This design was run with modified .lib files in place of the original ASAP7 PDK's. Gate delays, capacitances and power were changed (see the excerpt below), so these are not the results of the original ASAP7. The PDK's .lef, .gds and wire RC files are unchanged.

$ cat src/rtl/fft_index_counter.sv
// Multi-pass FFT index generator: sweeps 0..max_val-1 once per stage under ce,
// flags the last index of each pass. Optional bit-reverse via FFT_IDX_BITREV_EN.
module fft_index_counter #(
  parameter int unsigned WIDTH   = 12,
  parameter int unsigned STAGE_W = 4,
  parameter int unsigned RB_W    = $clog2(WIDTH) + 1
) (
  input  logic               clk,
  input  logic               nrst,
  input  logic               start,
  input  logic               ce,
  input  logic [WIDTH-1:0]   max_val,
  input  logic [STAGE_W-1:0] n_stages,
  input  logic [RB_W-1:0]    rev_bits,
  output logic [WIDTH-1:0]   o_data,
  output logic [WIDTH-1:0]   o_rev,
  output logic [STAGE_W-1:0] o_stage,
  output logic               over,
  output logic               busy,
  output logic               done
);

  localparam logic [0:0] StIdle = 1'b0;
  localparam logic [0:0] StRun  = 1'b1;

  logic [0:0]         state_q, state_d;
  logic [WIDTH-1:0]   idx_q, idx_d;
  logic [WIDTH-1:0]   max_q, max_d;
  logic [STAGE_W-1:0] stage_q, stage_d;
  logic [STAGE_W-1:0] nst_q, nst_d;
  logic               done_q, done_d;

  logic               accept;
  logic [WIDTH-1:0]   last;
  logic               at_last;
  logic               final_pass;

  assign accept = (state_q == StIdle) & start & (n_stages != '0);

  // max_val of 0 wraps to all-ones, i.e. a full 2^WIDTH pass.
  assign last       = max_q - WIDTH'(1);
  assign at_last    = (idx_q == last);
  assign final_pass = (stage_q == nst_q - STAGE_W'(1));

  always_comb begin
    state_d = state_q;
    idx_d   = idx_q;
    max_d   = max_q;
    stage_d = stage_q;
    nst_d   = nst_q;
    done_d  = 1'b0;
    case (state_q)
      StIdle: begin
        if (accept) begin
          max_d   = max_val;
          nst_d   = n_stages;
          idx_d   = '0;
          stage_d = '0;
          state_d = StRun;
        end
      end
      StRun: begin
        if (ce) begin
          if (at_last) begin
            idx_d = '0;
            if (final_pass) begin
              stage_d = '0;
              state_d = StIdle;
              done_d  = 1'b1;
            end else begin
              stage_d = stage_q + STAGE_W'(1);
            end
          end else begin
            idx_d = idx_q + WIDTH'(1);
          end
        end
      end
      default: state_d = StIdle;
    endcase
  end

  always_ff @(posedge clk or negedge nrst) begin
    if (!nrst) begin
      state_q <= StIdle;
      idx_q   <= '0;
      max_q   <= '0;
      stage_q <= '0;
      nst_q   <= '0;
      done_q  <= 1'b0;
    end else begin
      state_q <= state_d;
      idx_q   <= idx_d;
      max_q   <= max_d;
      stage_q <= stage_d;
      nst_q   <= nst_d;
      done_q  <= done_d;
    end
  end

  assign o_data  = idx_q;
  assign o_stage = stage_q;
  assign busy    = (state_q == StRun);
  assign over    = busy & at_last;
  assign done    = done_q;

`ifdef FFT_IDX_BITREV_EN
  localparam logic [RB_W-1:0] WidthRb = RB_W'(WIDTH);

  logic [RB_W-1:0]  rb_q, rb_d;
  logic [WIDTH-1:0] rev_full;

  // Clamp at latch time so the shift below never exceeds WIDTH.
  assign rb_d = accept ? ((rev_bits > WidthRb) ? WidthRb : rev_bits) : rb_q;

  always_ff @(posedge clk or negedge nrst) begin
    if (!nrst) begin
      rb_q <= '0;
    end else begin
      rb_q <= rb_d;
    end
  end

  always_comb begin
    rev_full = '0;
    for (int i = 0; i < WIDTH; i++) begin
      rev_full[i] = idx_q[WIDTH-1-i];
    end
  end

  // Full reverse then right-shift keeps only the low rb_q bits, reversed.
  assign o_rev = rev_full >> (WidthRb - rb_q);
`else
  logic unused_rev_bits;
  assign unused_rev_bits = ^rev_bits;
  assign o_rev = idx_q;
`endif

endmodule
$ cat config.mk
export PLATFORM = asap7
export DESIGN_NAME = fft_index_counter
export DESIGN_NICKNAME = d
export VERILOG_FILES = /design/src/rtl/fft_index_counter.sv
export SDC_FILE = /design/constraint.sdc
export NUM_CORES = 1
export LEC_CHECK = 0
export ABC_AREA = 1
export BUFFER_PORTS_ARGS = -buffer_cell BUFx2_ASAP7_75t_R
export CAP_MARGIN = 30
export CORE_MARGIN = 1
export CORE_UTILIZATION = 40
export CORNER = TC
export CTS_CLUSTER_SIZE = 30
export DETAILED_ROUTE_END_ITERATION = 10
export PLACE_DENSITY = 0.71
export SETUP_SLACK_MARGIN = 30.0
export SLEW_MARGIN = 0
export SYNTH_ARGS = -nofsm -noshare
export SYNTH_HDL_FRONTEND = slang
export SYNTH_SLANG_ARGS = --single-unit
export TC_NLDM_LIB_FILES = /design/modified/asap7sc7p5t_AO_RVT_TT_nldm_211120.lib /design/modified/asap7sc7p5t_INVBUF_RVT_TT_nldm_220122.lib /design/modified/asap7sc7p5t_OA_RVT_TT_nldm_211120.lib /design/modified/asap7sc7p5t_SIMPLE_RVT_TT_nldm_211120.lib /design/modified/asap7sc7p5t_SEQ_RVT_TT_nldm_220123.lib
$ cat constraint.sdc
# times in ps, capacitances in fF
create_clock -name clk -period 425 [get_ports clk]
set_input_delay 85 -clock clk [delete_from_list [all_inputs] [get_ports clk]]
set_output_delay 85 -clock clk [all_outputs]
set_load 1 [all_outputs]
$ cat asap7_excerpts/config.mk
# From asap7/config.mk (excerpt)
# A value set with ?= is a default, which the design's own settings replace.
export DONT_USE_CELLS          = *x1p*_ASAP7* *xp*_ASAP7*
export DONT_USE_CELLS          += SDF* ICG*
export IO_PLACER_H             ?= M4
export IO_PLACER_V             ?= M5
export MIN_ROUTING_LAYER       ?= M2
export MIN_CLK_ROUTING_LAYER   ?= M4
export MAX_ROUTING_LAYER       ?= M7
$ cat asap7_excerpts/tech.lef
# From asap7/lef/asap7_tech_1x_201209.lef (excerpt)
LAYER M2
  TYPE ROUTING ;
  DIRECTION HORIZONTAL ;
  WIDTH 0.018 ;
  PITCH 0.045 0.036 ;
END M2
LAYER M3
  TYPE ROUTING ;
  DIRECTION VERTICAL ;
  PITCH 0.036 ;
  WIDTH 0.018 ;
END M3
LAYER M4
  TYPE ROUTING ;
  DIRECTION HORIZONTAL ;
  PITCH 0.048 ;
  WIDTH 0.024 ;
END M4
LAYER M5
  TYPE ROUTING ;
  DIRECTION VERTICAL ;
  PITCH 0.048 ;
  WIDTH 0.024 ;
END M5
LAYER M6
  TYPE ROUTING ;
  DIRECTION HORIZONTAL ;
  PITCH 0.064 ;
  WIDTH 0.032 ;
END M6
LAYER M7
  TYPE ROUTING ;
  DIRECTION VERTICAL ;
  PITCH 0.064 ;
  WIDTH 0.032 ;
  TYPE ROUTING ;
  DIRECTION VERTICAL ;
END M7
# From asap7/lef/asap7sc7p5t_28_R_1x_220121a.lef (excerpt)
SITE asap7sc7p5t
  CLASS CORE ;
  SIZE 0.054 BY 0.270 ;
END asap7sc7p5t
$ cat asap7_excerpts/setRC.tcl
# From asap7/setRC.tcl (excerpt)
# kohm/um and fF/um, for estimates until the routed wires are extracted.
set_layer_rc -layer M2 -resistance 4.62311E-02 -capacitance 1.84542E-01
set_layer_rc -layer M3 -resistance 3.63251E-02 -capacitance 1.53955E-01
set_layer_rc -layer M4 -resistance 2.03083E-02 -capacitance 1.89434E-01
set_layer_rc -layer M5 -resistance 1.93005E-02 -capacitance 1.71593E-01
set_layer_rc -layer M6 -resistance 1.18619E-02 -capacitance 1.76146E-01
set_layer_rc -layer M7 -resistance 1.25311E-02 -capacitance 1.47030E-01
set_wire_rc -signal -resistance 3.23151E-02 -capacitance 1.73323E-01
set_wire_rc -clock -resistance 5.13971E-02 -capacitance 1.44549E-01
$ cat asap7_excerpts/modified/cells.lib
/* Modified .lib (not the original ASAP7 values) */
/* An excerpt, not the whole library; the values are the modified ones that the flow read. It holds,
   for a selection of cell families, the type with the most instances after synthesis. It also
   covers part of the worst setup path after layout. Some of that path's arcs have their delay
   table, with only the index points near the path's slews and loads. Further tables are examples,
   with their first few index points only. Units and nominal conditions, the same in each file, are
   given once. Everything else is left out. */
/* /design/modified/asap7sc7p5t_AO_RVT_TT_nldm_211120.lib (modified) */
library (asap7sc7p5t_AO_RVT_TT_nldm_211120) {
  delay_model : table_lookup;
  capacitive_load_unit (1,ff);
  leakage_power_unit : "1pW";
  time_unit : "1ps";
  voltage_unit : "1V";
  input_threshold_pct_fall : 50;
  input_threshold_pct_rise : 50;
  nom_voltage : 0.7;
  output_threshold_pct_fall : 50;
  output_threshold_pct_rise : 50;
  slew_lower_threshold_pct_fall : 10;
  slew_lower_threshold_pct_rise : 10;
  slew_upper_threshold_pct_fall : 90;
  slew_upper_threshold_pct_rise : 90;
  lu_table_template (delay_template_7x7_x1) {
    variable_1 : input_net_transition;
    variable_2 : total_output_net_capacitance;
  }
  cell (AO21x1_ASAP7_75t_R) {
    area : 0.08748;
    leakage_power () {
      value : 98.2797;
    }
    pin (Y) {
      direction : output;
      function : "(A1 * A2) + (B)";
      max_capacitance : 46.08;
    }
    pin (A1) {
      direction : input;
      capacitance : 0.611627;
    }
    pin (A2) {
      direction : input;
      capacitance : 0.627022;
    }
    pin (B) {
      direction : input;
      capacitance : 0.627811;
    }
  }
  cell (AOI21x1_ASAP7_75t_R) {
    area : 0.11664;
    pin (Y) {
      direction : output;
      function : "(!A1 * !B) + (!A2 * !B)";
      max_capacitance : 23.04;
      timing () {
        related_pin : "A2";
        timing_sense : negative_unate;
        timing_type : combinational;
        cell_rise (delay_template_7x7_x1) {
          index_1 ("10, 20");
          index_2 ("1.44, 2.88");
          values ( \
            "8.69322, 12.058", \
            "10.3018, 13.6903" \
          );
        }
      }
    }
    pin (A1) {
      direction : input;
      capacitance : 1.22377;
    }
    pin (A2) {
      direction : input;
      capacitance : 1.05962;
    }
    pin (B) {
      direction : input;
      capacitance : 1.24781;
    }
  }
}
/* /design/modified/asap7sc7p5t_INVBUF_RVT_TT_nldm_220122.lib (modified) */
library (asap7sc7p5t_INVBUF_RVT_TT_nldm_211120) {
  lu_table_template (delay_template_7x7_x1) {
    variable_1 : input_net_transition;
    variable_2 : total_output_net_capacitance;
  }
  cell (BUFx2_ASAP7_75t_R) {
    area : 0.0729;
    leakage_power () {
      value : 141.883;
    }
    pin (Y) {
      direction : output;
      function : "A";
      max_capacitance : 92.16;
      timing () {
        related_pin : "A";
        timing_sense : positive_unate;
        timing_type : combinational;
        cell_rise (delay_template_7x7_x1) {
          index_1 ("10, 20, 40, 80");
          index_2 ("1.44, 2.88, 5.76");
          values ( \
            "16.0975, 18.8898, 24.1238", \
            "18.8765, 21.6878, 26.8048", \
            "23.4847, 26.384, 31.5545", \
            "29.7292, 32.7148, 37.9228" \
          );
        }
      }
    }
    pin (A) {
      direction : input;
      capacitance : 0.438109;
    }
  }
  cell (INVx1_ASAP7_75t_R) {
    area : 0.04374;
    leakage_power () {
      value : 48.6009;
    }
    pin (Y) {
      direction : output;
      function : "!A";
      max_capacitance : 46.08;
      timing () {
        related_pin : "A";
        timing_sense : negative_unate;
        timing_type : combinational;
        cell_rise (delay_template_7x7_x1) {
          index_1 ("5, 10");
          index_2 ("0.72, 1.44");
          values ( \
            "7.32158, 10.4317", \
            "9.22132, 12.3129" \
          );
        }
      }
    }
    pin (A) {
      direction : input;
      capacitance : 0.638526;
    }
  }
}
/* /design/modified/asap7sc7p5t_OA_RVT_TT_nldm_211120.lib (modified) */
library (asap7sc7p5t_OA_RVT_TT_nldm_211120) {
  lu_table_template (delay_template_7x7_x1) {
    variable_1 : input_net_transition;
    variable_2 : total_output_net_capacitance;
  }
  cell (OAI21x1_ASAP7_75t_R) {
    area : 0.11664;
    leakage_power () {
      value : 172.305;
    }
    pin (Y) {
      direction : output;
      function : "(!A1 * !A2) + (!B)";
      max_capacitance : 46.08;
      timing () {
        related_pin : "A1";
        timing_sense : negative_unate;
        timing_type : combinational;
        cell_rise (delay_template_7x7_x1) {
          index_1 ("5, 10");
          index_2 ("0.72, 1.44, 2.88");
          values ( \
            "9.91834, 12.6541, 18.0837", \
            "11.3747, 14.1379, 19.6018" \
          );
        }
      }
    }
    pin (A1) {
      direction : input;
      capacitance : 1.10128;
    }
    pin (A2) {
      direction : input;
      capacitance : 0.942972;
    }
    pin (B) {
      direction : input;
      capacitance : 1.23818;
    }
  }
}
/* /design/modified/asap7sc7p5t_SIMPLE_RVT_TT_nldm_211120.lib (modified) */
library (asap7sc7p5t_SIMPLE_RVT_TT_nldm_211120) {
  lu_table_template (delay_template_7x7_x1) {
    variable_1 : input_net_transition;
    variable_2 : total_output_net_capacitance;
  }
  power_lut_template (power_template_7x7_x1) {
    variable_1 : input_transition_time;
    variable_2 : total_output_net_capacitance;
  }
  cell (AND2x4_ASAP7_75t_R) {
    area : 0.1458;
    pin (Y) {
      direction : output;
      function : "(A * B)";
      max_capacitance : 184.32;
      timing () {
        related_pin : "B";
        timing_sense : positive_unate;
        timing_type : combinational;
        cell_fall (delay_template_7x7_x1) {
          index_1 ("10, 20, 40");
          index_2 ("2.88, 5.76");
          values ( \
            "15.3639, 17.7242", \
            "18.1607, 20.516", \
            "23.0312, 25.4353" \
          );
        }
      }
    }
    pin (A) {
      direction : input;
      capacitance : 0.767115;
    }
    pin (B) {
      direction : input;
      capacitance : 0.739813;
    }
  }
  cell (AND3x1_ASAP7_75t_R) {
    area : 0.08748;
    leakage_power () {
      value : 103.783;
    }
    pin (Y) {
      direction : output;
      function : "(A * B * C)";
      max_capacitance : 46.08;
    }
    pin (A) {
      direction : input;
      capacitance : 0.442316;
    }
    pin (B) {
      direction : input;
      capacitance : 0.414761;
    }
    pin (C) {
      direction : input;
      capacitance : 0.414217;
    }
  }
  cell (NAND2x1_ASAP7_75t_R) {
    area : 0.08748;
    leakage_power () {
      value : 73.9008;
    }
    pin (Y) {
      direction : output;
      function : "(!A) + (!B)";
      max_capacitance : 46.08;
      timing () {
        related_pin : "A";
        timing_sense : negative_unate;
        timing_type : combinational;
        cell_rise (delay_template_7x7_x1) {
          index_1 ("20, 40, 80");
          index_2 ("1.44, 2.88, 5.76");
          values ( \
            "18.3794, 24.0963, 35.3364", \
            "24.8139, 31.5023, 42.8472", \
            "34.1505, 43.0731, 57.18" \
          );
        }
      }
    }
    pin (A) {
      direction : input;
      capacitance : 0.871361;
    }
    pin (B) {
      direction : input;
      capacitance : 0.871491;
    }
  }
  cell (NOR2x1_ASAP7_75t_R) {
    area : 0.08748;
    leakage_power () {
      value : 74.6771;
    }
    pin (Y) {
      direction : output;
      function : "(!A * !B)";
      max_capacitance : 46.08;
      timing () {
        related_pin : "B";
        timing_sense : negative_unate;
        timing_type : combinational;
        cell_fall (delay_template_7x7_x1) {
          index_1 ("10, 20");
          index_2 ("1.44, 2.88, 5.76");
          values ( \
            "9.92586, 14.1425, 22.1697", \
            "12.7573, 17.0856, 25.1971" \
          );
        }
      }
      internal_power () {
        related_pin : "B";
        rise_power (power_template_7x7_x1) {
          index_1 ("5, 10");
          index_2 ("0.72, 1.44, 2.88");
          values ( \
            "0.193869, 0.197668, 0.200399", \
            "0.187722, 0.193569, 0.195191" \
          );
        }
      }
    }
    pin (A) {
      direction : input;
      capacitance : 0.75102;
    }
    pin (B) {
      direction : input;
      capacitance : 0.762885;
    }
  }
  cell (OR2x2_ASAP7_75t_R) {
    area : 0.08748;
    pin (Y) {
      direction : output;
      function : "(A) + (B)";
      max_capacitance : 92.16;
      timing () {
        related_pin : "B";
        timing_sense : positive_unate;
        timing_type : combinational;
        cell_rise (delay_template_7x7_x1) {
          index_1 ("10, 20");
          index_2 ("1.44, 2.88");
          values ( \
            "17.6238, 20.7347", \
            "20.6391, 23.6681" \
          );
        }
      }
    }
    pin (A) {
      direction : input;
      capacitance : 0.415508;
    }
    pin (B) {
      direction : input;
      capacitance : 0.427026;
    }
  }
  cell (OR4x1_ASAP7_75t_R) {
    area : 0.10206;
    leakage_power () {
      value : 85.2738;
    }
    pin (Y) {
      direction : output;
      function : "(A) + (B) + (C) + (D)";
      max_capacitance : 46.08;
    }
    pin (A) {
      direction : input;
      capacitance : 0.488864;
    }
    pin (B) {
      direction : input;
      capacitance : 0.452521;
    }
    pin (C) {
      direction : input;
      capacitance : 0.449177;
    }
    pin (D) {
      direction : input;
      capacitance : 0.46513;
    }
  }
  cell (TIEHIx1_ASAP7_75t_R) {
    area : 0.04374;
    leakage_power () {
      value : 0.815455;
    }
    pin (H) {
      direction : output;
      function : "1";
    }
  }
  cell (XOR2x2_ASAP7_75t_R) {
    area : 0.16038;
    leakage_power () {
      value : 227.33;
    }
    pin (Y) {
      direction : output;
      function : "(A * !B) + (!A * B)";
      max_capacitance : 92.16;
      timing () {
        related_pin : "A";
        timing_sense : positive_unate;
        timing_type : combinational;
        when : "!B";
        cell_rise (delay_template_7x7_x1) {
          index_1 ("5, 10");
          index_2 ("1.44, 2.88");
          values ( \
            "20.6056, 24.1002", \
            "21.6847, 25.1769" \
          );
        }
      }
      internal_power () {
        related_pin : "B";
        when : "!A";
        rise_power (power_template_7x7_x1) {
          index_1 ("5, 10, 20");
          index_2 ("1.44, 2.88, 5.76");
          values ( \
            "0.192117, 0.198125, 0.205806", \
            "0.189398, 0.195738, 0.203525", \
            "0.186694, 0.192339, 0.196861" \
          );
        }
      }
    }
    pin (A) {
      direction : input;
      capacitance : 0.73667;
    }
    pin (B) {
      direction : input;
      capacitance : 0.777625;
    }
  }
}
/* /design/modified/asap7sc7p5t_SEQ_RVT_TT_nldm_220123.lib (modified) */
library (asap7sc7p5t_SEQ_RVT_TT_nldm_220123) {
  lu_table_template (delay_template_7x7) {
    variable_1 : input_net_transition;
    variable_2 : total_output_net_capacitance;
  }
  power_lut_template (passive_power_template_7x1) {
    variable_1 : input_transition_time;
  }
  cell (DFFASRHQNx1_ASAP7_75t_R) {
    area : 0.37908;
    leakage_power () {
      value : 317.411;
    }
    pin (QN) {
      direction : output;
      function : "IQN";
      max_capacitance : 46.08;
      timing () {
        related_pin : "CLK";
        timing_sense : non_unate;
        timing_type : rising_edge;
        cell_fall (delay_template_7x7) {
          index_1 ("20, 40, 80");
          index_2 ("2.88, 5.76, 11.52");
          values ( \
            "65.0756, 77.1639, 96.6231", \
            "70.1765, 82.2685, 101.741", \
            "77.5752, 89.6705, 109.147" \
          );
        }
      }
    }
    pin (CLK) {
      direction : input;
      capacitance : 0.50456;
      internal_power () {
        when : "(!D * !RESETN * !SETN * !QN)";
        rise_power (passive_power_template_7x1) {
          index_1 ("5, 10, 20");
          values ( \
            "0.168219, 0.166388, 0.163314" \
          );
        }
      }
    }
    pin (D) {
      direction : input;
      capacitance : 0.61223;
    }
    pin (RESETN) {
      direction : input;
      capacitance : 0.806371;
    }
    pin (SETN) {
      direction : input;
      capacitance : 1.1766;
    }
    ff (IQN,IQNN) {
      clear : "!SETN";
      clocked_on : "CLK";
      next_state : "!D";
      preset : "!RESETN";
    }
  }
}
# results with the modified .lib
# After elaboration in Yosys (flattened, before gate mapping)

Cells that the tools add are included.

Flip-flop bits (word level): 34
Word-level logic and storage cells: 41

$add $sub $neg: 4
Equality and inequality tests: 5
Multiplexer cells: 18
Bitwise logic cells: 4
Reductions and logical operators: 4

Operators by type and width:

| operator                                            | number |
|---|---|
| 2-to-1 mux 12 bit                                   | 3 |
| one-hot mux 12 bit (2 select lines)                 | 1 |
| 2-to-1 mux 4 bit                                    | 4 |
| adder 12 x 1 -> 12 bit (second input constant)      | 1 |
| == test 12 bit                                      | 1 |
| subtractor 12 x 1 -> 12 bit (second input constant) | 1 |
| 2-to-1 mux 1 bit                                    | 8 |
| one-hot mux 4 bit (2 select lines)                  | 1 |
| adder 4 x 1 -> 4 bit (second input constant)        | 1 |
| == test 4 bit                                       | 1 |
| != test 2 bit (second input constant)               | 2 |
| AND reduction 2 bit                                 | 2 |
| nonzero test 4 bit                                  | 1 |
| subtractor 4 x 1 -> 4 bit (second input constant)   | 1 |
| AND 1 bit                                           | 3 |
| AND reduction 3 bit                                 | 1 |
| != test 2 x 1 -> 1 bit (second input constant)      | 1 |
| one-hot mux 1 bit (2 select lines)                  | 1 |
| inverter 1 bit                                      | 1 |

# Longest topological paths before layout

Depth after elaboration: 6
Depth in mapped cells: 12

# Worst setup path after synthesis

OpenSTA, ideal clock, no wires.

Kind: register to output
Start point: register max_q[3]
End point: output over
Data arrival time: 197.7 ps
Data required time: 340.0 ps
Slack: 142.3 ps
Cell stages (with the launch flop): 9
Path through: DFFASRHQNx1 NAND2x2 NOR2x2 AND2x4 AOI21x1 OR2x2 AND3x1 NOR2x1 NOR3x1

Word-level cells in the longest chain between the ends: 3

Ends and longest elaborated chain:

| what                        | RTL line | source |
|---|---|---|
| start, declared             | 28       | `logic [WIDTH-1:0] max_q, max_d;` |
| start signal, assigned      | 93       | `max_q <= max_d;` |
| subtractor 12 x 1 -> 12 bit | 41       | `assign last = max_q - WIDTH'(1);` |
| == test 12 bit              | 42       | `assign at_last = (idx_q == last);` |
| AND 1 bit                   | 103      | `assign over = busy & at_last;` |
| end, declared               | 18       | `output logic over,` |

No other way between the ends.

# Worst setup path in the final report

Start point: register max_q[4]
End point: output over

Same word-level chain as after synthesis.

# The excerpt's cells in the synthesized netlist

Cells by type:

| library cell     | number | area of all instances (um2) |
|---|---|---|
| NOR2x1           | 38     | 3.324 |
| DFFASRHQNx1      | 34     | 12.889 |
| AO21x1           | 30     | 2.624 |
| INVx1            | 29     | 1.268 |
| AOI21x1          | 22     | 2.566 |
| XOR2x2           | 19     | 3.047 |
| NAND2x1          | 19     | 1.662 |
| BUFx2            | 16     | 1.166 |
| AND3x1           | 9      | 0.787 |
| AND2x4           | 2      | 0.292 |
| OAI21x1          | 2      | 0.233 |
| OR4x1            | 2      | 0.204 |
| OR2x2            | 1      | 0.087 |
| TIEHIx1          | 1      | 0.044 |
| other types (21) | 63     | 8.981 |
| all cells        | 287    | 39.176 |

# Worst setup path after layout, arc by arc

With extracted wires. A load is pins plus wire; the timer also models wire resistance, so a delay can differ from the table's value at that load.

Kind: register to output
Clock arrival at the launching flip-flop: 42.1 ps

Arc by arc:

| library cell | timing arc | edges        | input wire delay (ps) | input slew (ps) | fanout | load (fF) | cell delay (ps) |
|---|---|---|---|---|---|---|---|
| DFFASRHQNx1  | CLK -> QN  | rise -> fall | 0.0                   | 27.4            | 8      | 6.59      | 81.6 |
| NAND2x1      | A -> Y     | fall -> rise | 0.7                   | 57.4            | 2      | 1.91      | 31.3 |
| NOR2x1       | A -> Y     | rise -> fall | 0.2                   | 33.3            | 4      | 2.56      | 21.0 |
| AND2x4       | B -> Y     | fall -> fall | 0.2                   | 23.5            | 5      | 5.70      | 21.1 |
| AOI21x1      | A2 -> Y    | fall -> rise | 0.6                   | 11.8            | 2      | 1.78      | 9.7 |
| OR2x2        | B -> Y     | rise -> rise | 0.1                   | 17.8            | 2      | 1.48      | 20.0 |
| AND3x1       | C -> Y     | rise -> rise | 0.1                   | 10.1            | 1      | 0.87      | 19.3 |
| NOR2x1       | B -> Y     | rise -> fall | 0.1                   | 11.5            | 2      | 2.11      | 12.2 |
| NOR3x1       | C -> Y     | fall -> rise | 0.2                   | 17.3            | 1      | 0.81      | 13.3 |
| BUFx2        | A -> Y     | rise -> rise | 0.1                   | 20.3            | 1      | 1.18      | 18.4 |

Data arrival time: 292.5 ps
Data required time: 340.0 ps
Slack: 47.5 ps

# results with the modified .lib
==> metrics list <==
- The flow ran to the end, and the final reports show no timing, DRC or antenna violations.
- Total die area: 142 µm²
- Count of max-cap constraint violations: 0
- Pin placement for this block handled 56 I/O pins.
- Remaining max-slew budget at the tightest pin: 0.545
- Critical Path Source: max_q[4]
- Pin slew with the least headroom to its limit: 145 ps
- Routability cong.: 0.538
- Of the synthesized area, sequential elements account for 0.329.
* Buffer and inverter count on the worst path: 1
- Summed over all layers, the routed wires come to 686 µm.
- Terminating pin of the worst hold path: max_q[11]
* Static leakage: 0.0340 µW
* Most common cell after layout, fill and taps aside: BUFx2_ASAP7_75t_R
* M3 wire length: 327 µm
- The kind of cell with the highest combined delay along the critical path is simple AND/OR/NAND/NOR gates.
* Most frequent cells in the layout: BUFx2_ASAP7_75t_R, NOR2x1_ASAP7_75t_R, DFFASRHQNx1_ASAP7_75t_R, TIEHIx1_ASAP7_75t_R, AO21x1_ASAP7_75t_R
- Clock tree synthesis found a total of 34 sinks.
- Number of distinct library cells after synthesis: 35
- Detailed-placement wirelength estimate: 530 µm
* CP most frequent cell: NOR2x1_ASAP7_75t_R
- For the final routed database, the setup TNS stands at 0 ps.
- The later pin in the worst-skew pair is clocked with a latency of 43 ps.
- The tightest min-delay check is of the in2reg type.
- Avg Synthesized Cell Area: 0.137 µm²
* Beginning of the worst register-to-register path: busy
* Number of buffers created by CTS: 5
* Flop pwr share: 0.275
- Number of hold-repair buffers added at the cts stage: 0
- Mapped Area: 39.2 µm²
* Die height: 11.9 µm
- Final slew viol count: 0
* Maximum number of pins on one net before global-route repair: 35
* Detailed-route via count: 2,546
- Setup slack on the worst reg-to-reg path comes out at 124 ps.
- The worst hold path begins at max_val[11].
* Worst-path fanout max: 8
- The total area inside the core boundary comes to 95.5 µm².
- Setup repair after global routing left no endpoint under its margin.
- Placement Cell Area: 44.1 µm²
- Measured on the finished design, the core utilization comes to 0.474.
- Width of the die: 11.9 µm
- Master cell of the clock root buffer: BUFx2_ASAP7_75t_R
* Crit Reg-Reg Endpoint: o_data[10]
* Clock buffer depth: 2
* Growth of design area from synthesis to finish: 15.6%
- For this run, the post-layout net count is 383.
* Tcrit/Tclk final: 0.888
- PnR Total Power: 326 µW
- P_sw: 156 µW
- The worst setup path is captured at an output port.
* Wire length of the first global-routing pass: 1140 µm
- Detailed-routing wirelength on M2: 268 µm
* Pre-Repair DR Iteration Count: 2
* Fin crit period: 377 ps
- The final hold violation count came to 0.
- Initial core utilization: 0.410
* Via count of the first global-routing pass: 2,518
- Clock slew seen by the registers of the worst setup and hold paths: 30 ps
* Remaining Overflow, GRT: 0
* Critical-path cell with the highest stage delay: DFFASRHQNx1_ASAP7_75t_R
- For this run, the total global-route usage over all layers was measured as 0.0635.
- Gate Count Post-Synth: 287
* Row count: 36
- On the worst path, the slowest cell contributes a delay of 82 ps.
- Of the total power, the clock network draws 0.149.
* Req. time, crit path: 340 ps
- Power density over cell area: 7200 nW/µm²
- TritonCTS built the clock tree.
- Worst Reg2Reg Path Length in Cells: 7
- Synthesis inferred 34 register bits.
- Clk_skew: 4.15 ps
* Share of post-route cells with drive strength above 1: 0.323
- Setup violations remaining at the end of the flow were counted as 0.
- Dividing the detail-routed wire length by the instance count gives 1.59 µm.
- Arrival time of data at the critical path endpoint: 292 ps
- Maximum vdd drop: 1680 µV
- Kind of launch point of the worst setup path: flop
* Number of warnings printed during yosys synthesis: 1
* M4 wire len: 58 µm
* IO buf count: 50
- The first routing iteration left 59 violations.
- Counting buffers and inverters, the worst setup path is 9 cells deep.
- Setup Crit Path Kind: reg2out
- For this run, design rule violations remaining after detail routing come to 0.
- Internal power comes to 170 µW.
- Number of diodes added for antenna fixing: 0
- Worst-path cell chain: NAND2x1 > NOR2x1 > AND2x4 > AOI21x1 > OR2x2 > AND3x1 > NOR2x1 > NOR3x1 > BUFx2
- Final instance area: 45.3 µm²
- In this run the number of H-tree levels came out at 2.
- The count of nets left with antenna violations once routing finished came out at 0.
- Part of the total power dissipated in combinational logic: 0.577
- Static timing analysis puts the maximum clock frequency at 2650 MHz.
* Detailed-route vias per instance: 5.91
- Counting instances, the worst hold path has a depth of 2.
- Proportion of total power due to net switching: 0.478
## sequential cells by signal, summed over array words and instances, names as in the netlist
name and flops:
o_stage 4, max_q 12, o_data 12, done 1
busy 1, nst_q 4
## logic make-up (layout without fill, tap and decap cells)
kind of cell           count (synthesis)  in the layout  share of synthesized area
XOR/XNOR                              28             28                      0.116
AND/OR/NAND/NOR                      108            108                      0.293
flip-flops                            34             34                      0.329
buffers and inverters                 55             94                     0.0949
other                                  1             34                    0.00112
AO/OA/AOI/OAI                         61             61                      0.166
## Yosys cell counts
master,number,share of area
AND2x2_ASAP7_75t_R,7,0.016
AND2x4_ASAP7_75t_R,2,0.0074
AND3x1_ASAP7_75t_R,9,0.020
AND3x4_ASAP7_75t_R,1,0.0052
AND4x1_ASAP7_75t_R,3,0.0078
AND4x2_ASAP7_75t_R,2,0.0060
AO21x1_ASAP7_75t_R,30,0.067
AO31x2_ASAP7_75t_R,1,0.0060
AO32x1_ASAP7_75t_R,1,0.0030
AOI211x1_ASAP7_75t_R,3,0.013
AOI21x1_ASAP7_75t_R,22,0.066
BUFx12f_ASAP7_75t_R,1,0.0067
BUFx2_ASAP7_75t_R,16,0.030
BUFx3_ASAP7_75t_R,1,0.0022
BUFx4f_ASAP7_75t_R,2,0.0060
BUFx6f_ASAP7_75t_R,4,0.015
DFFASRHQNx1_ASAP7_75t_R,34,0.33
INVx1_ASAP7_75t_R,29,0.032
INVx2_ASAP7_75t_R,2,0.0030
NAND2x1_ASAP7_75t_R,19,0.042
NAND2x2_ASAP7_75t_R,2,0.0074
NAND3x1_ASAP7_75t_R,7,0.029
NOR2x1_ASAP7_75t_R,38,0.085
NOR2x2_ASAP7_75t_R,7,0.026
NOR3x1_ASAP7_75t_R,6,0.025
NOR3x2_ASAP7_75t_R,1,0.0074
OA21x2_ASAP7_75t_R,2,0.0052
OAI21x1_ASAP7_75t_R,2,0.0060
OR2x2_ASAP7_75t_R,1,0.0022
OR3x1_ASAP7_75t_R,1,0.0022
OR4x1_ASAP7_75t_R,2,0.0052
TIEHIx1_ASAP7_75t_R,1,0.0011
XNOR2x2_ASAP7_75t_R,6,0.025
XOR2x1_ASAP7_75t_R,3,0.013
XOR2x2_ASAP7_75t_R,19,0.078
## layer usage
layer  part of all wire  vias up  GRT usage
M7                    0        -          0
M6                    0        0          0
M5                0.045        0     0.0207
M4                0.085       30     0.0214
M3                 0.48      118      0.129
M2                 0.39     1386      0.139
M1                    -     1012          -
## power groups by stage
stage	Clock (µW)	Sequential, µW	Combinational [µW]
after floorplan	0	87.1	160
after global placement	0	91.1	187
after detailed placement	0	91.6	190
after CTS	48.9	89.7	190
after global routing	52.1	91.6	201
final	48.4	89.6	188
## per-stage QoR
stage	hold slack [ps]	std cells	setup slack, ps
after floorplan	59.8	320	142
after global placement	62.0	419	92.3
after detailed placement	63.0	419	89.5
after CTS	47.2	427	36.1
after global routing	44.4	431	35.1
final	48.3	431	47.5
## timing repair
action	CTS	global route
setup buffers	0	4
gates resized for setup	0	0
setup endpoints to repair	0	1
## final cells by class
cell class / count / area, µm²
sequential: 34 / 12.9
tap: 72 / 2.10
clock inverter: 1 / 0.0583
multi-input combinational: 197 / 22.5
clock buffer: 7 / 0.656
tie: 34 / 1.49
timing repair buffer: 55 / 4.20
fill: 515 / 50.2
inverter: 31 / 1.39
## worst max path at each step
stage | endpoint
after floorplan | over
after CTS | over
after global routing | over
final | over
after global placement | over
after detailed placement | over
Note: power is estimated with default switching activity, not from simulation.
